## src/rtl/mem_arbiter.sv

```systemverilog
// Two-port (IF / data) to one-port memory arbiter with a single outstanding transaction.
// Optional macro MEM_ARB_RR_EN selects round-robin tie-breaking; the default is fixed D-priority.
module mem_arbiter #(
    parameter int ADDR_WIDTH = 32,
    parameter int DATA_WIDTH = 32
) (
    input  logic                    clk,
    input  logic                    rst,
    input  logic                    if_req_valid,
    output logic                    if_req_ready,
    input  logic [ADDR_WIDTH-1:0]   if_req_addr,
    output logic                    if_resp_valid,
    output logic [DATA_WIDTH-1:0]   if_resp_rdata,
    input  logic                    d_req_valid,
    output logic                    d_req_ready,
    input  logic [ADDR_WIDTH-1:0]   d_req_addr,
    input  logic                    d_req_we,
    input  logic [DATA_WIDTH-1:0]   d_req_wdata,
    input  logic [DATA_WIDTH/8-1:0] d_req_wstrb,
    output logic                    d_resp_valid,
    output logic [DATA_WIDTH-1:0]   d_resp_rdata,
    output logic                    mem_req_valid,
    input  logic                    mem_req_ready,
    output logic [ADDR_WIDTH-1:0]   mem_req_addr,
    output logic                    mem_req_we,
    output logic [DATA_WIDTH-1:0]   mem_req_wdata,
    output logic [DATA_WIDTH/8-1:0] mem_req_wstrb,
    input  logic                    mem_resp_valid,
    input  logic [DATA_WIDTH-1:0]   mem_resp_rdata
);

    typedef enum logic {IDLE = 1'b0, BUSY = 1'b1} state_t;

    state_t state_q, state_d;
    logic   owner_q, owner_d;
    logic   last_d_q, last_d_d;
    logic   hold_q, hold_d;
    logic   any_req;
    logic   grant_is_d;

    always_ff @(posedge clk) begin
        if (rst) begin
            state_q  <= IDLE;
            owner_q  <= 1'b0;
            last_d_q <= 1'b0;
            hold_q   <= 1'b0;
        end else begin
            state_q  <= state_d;
            owner_q  <= owner_d;
            last_d_q <= last_d_d;
            hold_q   <= hold_d;
        end
    end

    // A stalled request keeps its grant so the fields seen by memory never change mid-offer.
    always_comb begin
        any_req = if_req_valid | d_req_valid;
        if (hold_q) begin
            grant_is_d = owner_q;
        end else begin
`ifdef MEM_ARB_RR_EN
            if (if_req_valid && d_req_valid)
                grant_is_d = ~last_d_q;
            else
                grant_is_d = d_req_valid;
`else
            grant_is_d = d_req_valid;
`endif
        end
    end

    always_comb begin
        state_d  = state_q;
        owner_d  = owner_q;
        last_d_d = last_d_q;
        hold_d   = hold_q;
        case (state_q)
            IDLE: begin
                if (any_req) begin
                    owner_d = grant_is_d;
                    if (mem_req_ready) begin
                        state_d  = BUSY;
                        last_d_d = grant_is_d;
                        hold_d   = 1'b0;
                    end else begin
                        hold_d   = 1'b1;
                    end
                end
            end
            BUSY: begin
                if (mem_resp_valid)
                    state_d = IDLE;
            end
            default: state_d = IDLE;
        endcase
    end

    always_comb begin
        if_req_ready  = 1'b0;
        d_req_ready   = 1'b0;
        mem_req_valid = 1'b0;
        if_resp_valid = 1'b0;
        d_resp_valid  = 1'b0;
        if_resp_rdata = mem_resp_rdata;
        d_resp_rdata  = mem_resp_rdata;
        if (grant_is_d) begin
            mem_req_addr  = d_req_addr;
            mem_req_we    = d_req_we;
            mem_req_wdata = d_req_wdata;
            mem_req_wstrb = d_req_wstrb;
        end else begin
            mem_req_addr  = if_req_addr;
            mem_req_we    = 1'b0;
            mem_req_wdata = '0;
            mem_req_wstrb = '0;
        end
        if (!rst) begin
            case (state_q)
                IDLE: begin
                    mem_req_valid = any_req;
                    if_req_ready  = if_req_valid & ~grant_is_d & mem_req_ready;
                    d_req_ready   = d_req_valid & grant_is_d & mem_req_ready;
                end
                BUSY: begin
                    if_resp_valid = mem_resp_valid & ~owner_q;
                    d_resp_valid  = mem_resp_valid & owner_q;
                end
                default: ;
            endcase
        end
    end

endmodule

```

## config.mk

```make
export PLATFORM = ihp-sg13g2
export DESIGN_NAME = mem_arbiter
export DESIGN_NICKNAME = d
export VERILOG_FILES = /design/src/rtl/mem_arbiter.sv
export SDC_FILE = /design/constraint.sdc
export NUM_CORES = 1
export LEC_CHECK = 0
export CORE_AREA = 17 17 80 83
export DETAILED_ROUTE_END_ITERATION = 16
export DIE_AREA = 0 0 97 100
export DONT_BUFFER_PORTS = 1
export PLACE_DENSITY = 0.75
export SYNTH_ARGS = -nofsm -noshare
export SYNTH_HDL_FRONTEND = slang
export SYNTH_SLANG_ARGS = --single-unit
export TNS_END_PERCENT = 10
```

## constraint.sdc

```tcl
create_clock -name clk -period 0.8 [get_ports clk]
set_input_delay 0.12 -clock clk [delete_from_list [all_inputs] [get_ports clk]]
set_output_delay 0.12 -clock clk [all_outputs]
set_load 0.03 [all_outputs]
```

# Word level (Yosys, flattened, before mapping)
# Cells that the tools add are included.
[op_classes] n_mux=20 bitwise=10 reduce_logical=1
[op_table] op="$mux W32" n=2
[op_table] op="$mux W1" n=16
[op_table] op="$and A1 B1 Y1" n=6
[op_table] op="$mux W4" n=1
[op_table] op="$not A1 Y1" n=3
[op_table] op="$pmux W1 S2" n=1
[op_table] op="$reduce_and A2 Y1" n=1
[op_table] op="$or A1 B1 Y1" n=1
[word_totals] register_bits=3 in_bits=139 output_inout_bits=138 elab_cells=34

# Logic depth before layout (Yosys ltp)
# Gate-level depths: netlist of the first run.
[depth] ltp_word=6 ltp_mapped=4 mapped_depth_nobuf=3

# Worst setup path after synthesis of the first run
# No wires, ideal clock.
[synth_path] kind="reg2out" start="register hold_q" end="output if_req_ready" arrival_time_ps=818 t_required_ps=680 path_slack_ps=-138 stages_incl_launch_ff=5 n_path_buf=2 cell_sequence="dfrbpq_1 > mux2_1 > buf_8 > buf_8 > nor4_2"
[synth_via] elab_chain_cells=6
[synth_rtl] element="from (decl)" line_no="37" source="logic hold_q, hold_d;"
[synth_rtl] element="from (signal assigned)" line_no="51" source="hold_q <= hold_d;"
[synth_rtl] element="$mux W1" line_no="58" source="if (hold_q) begin"
[synth_rtl] element="$not A1 Y1" line_no="121" source="if_req_ready = if_req_valid & ~grant_is_d & mem_req_ready;"
[synth_rtl] element="$and A1 B1 Y1 (2 in series)" line_no="121"
[synth_rtl] element="$mux W1" line_no="118" source="case (state_q)"
[synth_rtl] element="$mux W1" line_no="117" source="if (!rst) begin"
[synth_rtl] element="to (decl)" line_no="10" source="output logic if_req_ready,"
# No other way between the ends.

# Final worst setup path of the first run
[layout_path] start="register hold_q" end="output mem_req_addr[6]"
[layout_via] elab_chain_cells=2
[layout_rtl] element="$mux W1" line_no="58"
[layout_rtl] element="$mux W32" line_no="106" source="if (grant_is_d) begin"
[layout_rtl] element="to (decl)" line_no="24" source="output logic [ADDR_WIDTH-1:0] mem_req_addr,"
# No other way between the ends.

==> metrics.yaml, run 1 <==
cts.htree.levels: 1
fillerInstances: 203
most-common-layout-cells: "and2_2, mux2_2, buf_2"
num_vias: 997
critPathRequiredTime_ns: 0.68
globalRoute.totalOverflow: 0
route.detailed.vias_per_inst: 7.44
min_path_type: "in2reg"
clock_tree.root_cell: "buf_2"
numPlacedInstances: 125
clkSlewWorstSetupHoldPaths_ns: 0.04
core-area_mm2: 0.00377
worst_skew_pair.late_latency_ns: 0.15
total_power_consumption_of_the_routed_design_mw: 1.32
violations: "setup timing"
worst-path-max-fanout: 8
antenna_left: 0
finish.net_count: 274
die-height_um: 100
timing.setup.critical_path_class: "reg2out"
synth-seq-cells: 3
period_minus_slack_ns: 1.10
num_tap_cells: 0
max_fanout_violation_count: 0
finish.utilization_pct: 55.0
layout_setup_ws_ns: -0.303
setup.worst_path.start_class: "flip-flop"
synth-seq-area-share_pct: 7.42
sink_count: 3
timing.final.hold_violations: 0
timing.hold.ws_ns: 0.0210
length_of_the_first_detailed_routing_pass_in_iterations: 4
reg2reg_from: "state_q$_SDFF_PP0_"
synth_area_per_cell_um2: 11.7
mostFrequentLayoutCell: "and2_2"
pin_count_of_the_biggest_net_entering_global_routing: 12
timing.critical_path.to_type: "output port"
fraction_of_layout_instances_using_a_drive_strength_above_1_pct: 74.6
dp_hpwl_mm: 6.86
ctsHoldBuffers: 0
global_route_wire_length_before_repair_mm: 10.1
r2r.worst_path.cells: 4
rsz0062_at_grt: "true"
route.detailed.wl_per_inst_um: 59.0
antenna_found_initial: 0
worst-slew-pin-transition_ns: 0.148
post-route-period-util_pct: 138
slew_violations: 0
routed_wirelength_mm: 7.90
holdPathStages: 1
power.density_mw_per_mm2: 635
run_status: "finished with violations"
worst_ir_drop_vdd_mv: 3.72
first_global_vias: 1003
gpl.final_weighted_congestion: 0.735
finalSetupViolCount: 73
ios: 277
slew_headroom_pct: 94.1
die-width_um: 97
cts-buffers-inserted: 3
io_buffers: 0
ys_warn_count: 1
drcViolationCount: 0
setup.worst_path.start: "hold_q$_SDFFE_PP0P_"
synth.lib_cells_used.distinct: 19
drv.max_cap_violation_count: 0
cts_tree: "done"
synthCells: 169
area_delta_synth_final_pct: 4.85
clockBufferDepth: 2
worst-endpoint-arrival_ns: 0.98
syn_area_mm2: 0.00198
detail_route.iter0.violations: 52
holdCritStartpoint: "rst"
floorplan.die_area_mm2: 0.00970
clock.fmax_mhz: 906
start_util_pct: 52.5
leakagePower_nw: 131
grt_util_all_layers_pct: 10.1
row_count: 16
fin_worst_skew_ns: 0.0110
post-place-ws_ns: -0.200
final_cell_count_no_fill: 134
antenna_cells: 0
## synth_stat cells
cell type  number  area, um^2
inv_1           5        27.2
dfrbpq_1        3         147
nor4_1          2        21.8
a21oi_1         2        18.1
and2_1         37         336
buf_1          64         464
buf_8           2        47.2
mux2_1         34         617
nor2b_1         1        9.07
tiehi           1        7.26
buf_16          3         136
nand3b_1        1        12.7
or2_1           3        27.2
nor3_1          1        9.07
nor4_2          1        21.8
nor2_1          3        21.8
buf_2           3        27.2
o21ai_1         2        18.1
and3_1          1        12.7
## through the flow
stage          area (um^2)  TNS [ns]
2_1_floorplan         2030     -3.08
3_3_place_gp          1650     -9.01
3_5_place_dp          1650     -9.43
4_1_cts               1920    -15.93
5_1_grt               2080    -19.93
6_report              2080    -17.25
## critical path, cell delays in order (launching register included)
cell	delay, ns
dfrbpq_2	0.19
mux2_2	0.21
buf_8	0.10
buf_8	0.08
buf_16	0.08
mux2_2	0.19
## flip-flops by register name (all words and copies together), names as in the netlist
register	count
hold_q	1
owner_q	1
state_q	1
## power by group
part / switching, mW / total [mW] / internal (mW)
logic: 0.510 / 0.955 / 0.446
registers: 0.00461 / 0.224 / 0.219
clock network: 0.0627 / 0.140 / 0.0772
total: 0.577 / 1.32 / 0.742
## logic make-up (layout without fill, tap and decap cells)
group                  Yosys count  after routing  synth area share (%)
buffers and inverters           77             40                  35.4
and+or+nand+nor                 50             50                  23.8
muxes                           34             34                  31.1
AOI/OAI and AO/OA                4              4                  1.83
DFF                              3              3                  7.42
other                            1              3                 0.366
## worst paths after layout
check	to	slack [ns]
worst max-delay path	mem_req_addr[6]	-0.30
worst max register to register	state_q$_SDFF_PP0_	0.07
worst min register to register	hold_q$_SDFFE_PP0P_	0.35
worst min-delay path	owner_q$_SDFFE_PP0P_	0.02
## timing repair
item,4_1_cts,5_1_grt
pin swaps,36,4
setup buffers,2,2
cloned,0,0
setup endpoints to repair,73,75
gates resized for setup,77,12
## final cells by class
class,instances,area [um^2],share of cell area (%)
multi-input combinational,88,1260,60.8
timing repair buffer,31,582,28.0
sequential,3,151,7.25
clock buffer,3,27.2,1.31
inverter,5,27.2,1.31
tie,3,21.8,1.05
clock inverter,1,5.44,0.262
## routing by layer
metal / wire [um] / GRT usage [%] / vias up
Metal5: 0 / 0 / -
Metal4: 275 / 0.799 / 0
Metal3: 3520 / 16.3 / 44
Metal2: 4110 / 24.8 / 543
Metal1: - / - / 410
(Power assumes the default switching activity.)
==> run 2: changes to the inputs <==
--- a/config.mk
+++ b/config.mk
@@ -5,9 +5,9 @@
 export SDC_FILE = /design/constraint.sdc
 export NUM_CORES = 1
 export LEC_CHECK = 0
-export CORE_AREA = 17 17 80 83
+export CORE_AREA = 20 20 83 86
 export DETAILED_ROUTE_END_ITERATION = 16
-export DIE_AREA = 0 0 97 100
+export DIE_AREA = 0 0 103 106
 export DONT_BUFFER_PORTS = 1
 export PLACE_DENSITY = 0.75
 export SYNTH_ARGS = -nofsm -noshare
==> metrics.yaml, run 2 (synthesis results as in run 1) <==
critical_path.max_stage_delay_ns: 0.21
rrSetupSlack_ns: 0.12
setup.worst_path.start_class: "flip-flop"
globalRoute.totalOverflow: 0
drv.max_cap_violation_count: 0
critPathRequiredTime_ns: 0.68
fin_worst_skew_ns: 0.000549
drcViolationCount: 0
antenna_found_initial: 0
worst-path-max-fanout: 8
critical-path-top-cell-by-count: "buf_16"
finish.net_count: 270
critical_path_depth: 6
min_path_type: "in2reg"
final_cell_count_no_fill: 130
setup.worst_path.start: "hold_q$_SDFFE_PP0P_"
timing.final.hold_violations: 0
antenna_left: 0
area_delta_synth_final_pct: 5.86
timing.setup.critical_path_class: "reg2out"
num_vias: 983
post-route-period-util_pct: 138
slew_violations: 0
die-height_um: 106
timing.critical_path.max_delay_family: "buffers and inverters"
antenna_cells: 0
clock.fmax_mhz: 906
slowest_stage: "mux2_2"
worstPathCellList: "mux2_2 -> buf_8 -> buf_16 -> buf_16 -> buf_16 -> and2_2"
layout_top_registers: "hold_q x1, owner_q x1, state_q x1"
cts_tree: "done"
r2r.worst_path.cells: 4
detail_route.iter0.violations: 46
ios: 277
num_tap_cells: 0
slew_headroom_pct: 93.7
rsz0062_at_grt: "true"
timing.critical_path.to_type: "output port"
core-area_mm2: 0.00377
numPlacedInstances: 121
row_count: 16
power.density_mw_per_mm2: 628
finalSetupViolCount: 72
dp_hpwl_mm: 7.03
sink_count: 3
fraction_of_layout_instances_using_a_drive_strength_above_1_pct: 76.2
most-common-layout-cells: "and2_2, mux2_2, buf_8"
reg2reg_from: "hold_q$_SDFFE_PP0P_"
cts-buffers-inserted: 3
grt_util_all_layers_pct: 9.33
gpl.final_weighted_congestion: 0.726
worst-endpoint-arrival_ns: 0.98
path_buf_inv: 4
cts.htree.levels: 1
length_of_the_first_detailed_routing_pass_in_iterations: 4
finish.utilization_pct: 55.6
clock_tree.root_cell: "buf_2"
worst_ir_drop_vdd_mv: 3.05
clkSlewWorstSetupHoldPaths_ns: 0.03
first_global_vias: 955
crit_end: "mem_req_wdata[11]"
run_status: "finished with violations"
r2r-end: "owner_q$_SDFFE_PP0P_"
global_route_wire_length_before_repair_mm: 10.5
layout_setup_ws_ns: -0.304
start_util_pct: 52.5
die-width_um: 103
worst-slew-pin-transition_ns: 0.157
max_fanout_violation_count: 0
floorplan.die_area_mm2: 0.0109
route.detailed.wl_per_inst_um: 62.5
leakagePower_nw: 132
violations: "setup timing"
routed_wirelength_mm: 8.13
worst_skew_pair.late_latency_ns: 0.14
clockBufferDepth: 2
mostFrequentLayoutCell: "and2_2"
route.detailed.vias_per_inst: 7.56
pin_count_of_the_biggest_net_entering_global_routing: 10
io_buffers: 0
period_minus_slack_ns: 1.10
## run 2: cell types whose count changed in the layout (fill, tap and decap cells not counted), sizes merged
cell and change:
buf -4
## run 2: metal layers
metal	share of wire, %	wire, um	track usage [%]
Metal2	49	3950	22.3
Metal3	49	3950	15.6
Metal4	2.8	228	0.460
Metal5	0	0	0
## run 2: what timing repair did
action	CTS	global route
hold buffers	0	0
setup buffers	4	0
endpoints found under the setup margin	73	74
gates resized for setup	72	17
pin swaps	38	8
## run 2: layout make-up
cell class	count	area, um^2
fill	193	1680
multi-input combinational	88	1270
timing repair buffer	27	586
sequential	3	152
inverter	5	32.7
clock buffer	3	27.2
tie	3	21.8
clock inverter	1	5.44
## run 2: where the power goes
part,switching (mW),total [mW],internal [mW]
Combinational,0.517,0.965,0.447
Clock,0.0505,0.127,0.0768
Sequential,0.00542,0.226,0.221
## run 2: per-stage QoR
| step | setup WS, ns | setup TNS [ns] | hold slack (ns) | instance area, um^2 | power (mW) |
|---|---|---|---|---|---|
| 6_report | -0.304 | -17.57 | 0.0363 | 2100 | 1.32 |
| 5_1_grt | -0.347 | -20.55 | 0.0366 | 2100 | 1.37 |
| 2_1_floorplan | -0.122 | -3.08 | 0.173 | 2030 | 1.14 |
| 4_1_cts | -0.311 | -16.98 | 0.0365 | 1950 | 1.25 |
| 3_5_place_dp | -0.273 | -12.71 | 0.180 | 1660 | 1.01 |
| 3_3_place_gp | -0.231 | -10.89 | 0.180 | 1660 | 0.994 |
## run 2: worst min path at each step
stage               start                   end  slack [ns]  depth (start not counted)
floorplan             rst  owner_q$_SDFFE_PP0P_        0.17                          1
global placement      rst    state_q$_SDFF_PP0_        0.18                          1
detailed placement    rst    state_q$_SDFF_PP0_        0.18                          1
CTS                   rst    state_q$_SDFF_PP0_        0.04                          1
global route          rst  owner_q$_SDFFE_PP0P_        0.04                          1
finish                rst    state_q$_SDFF_PP0_        0.04                          1
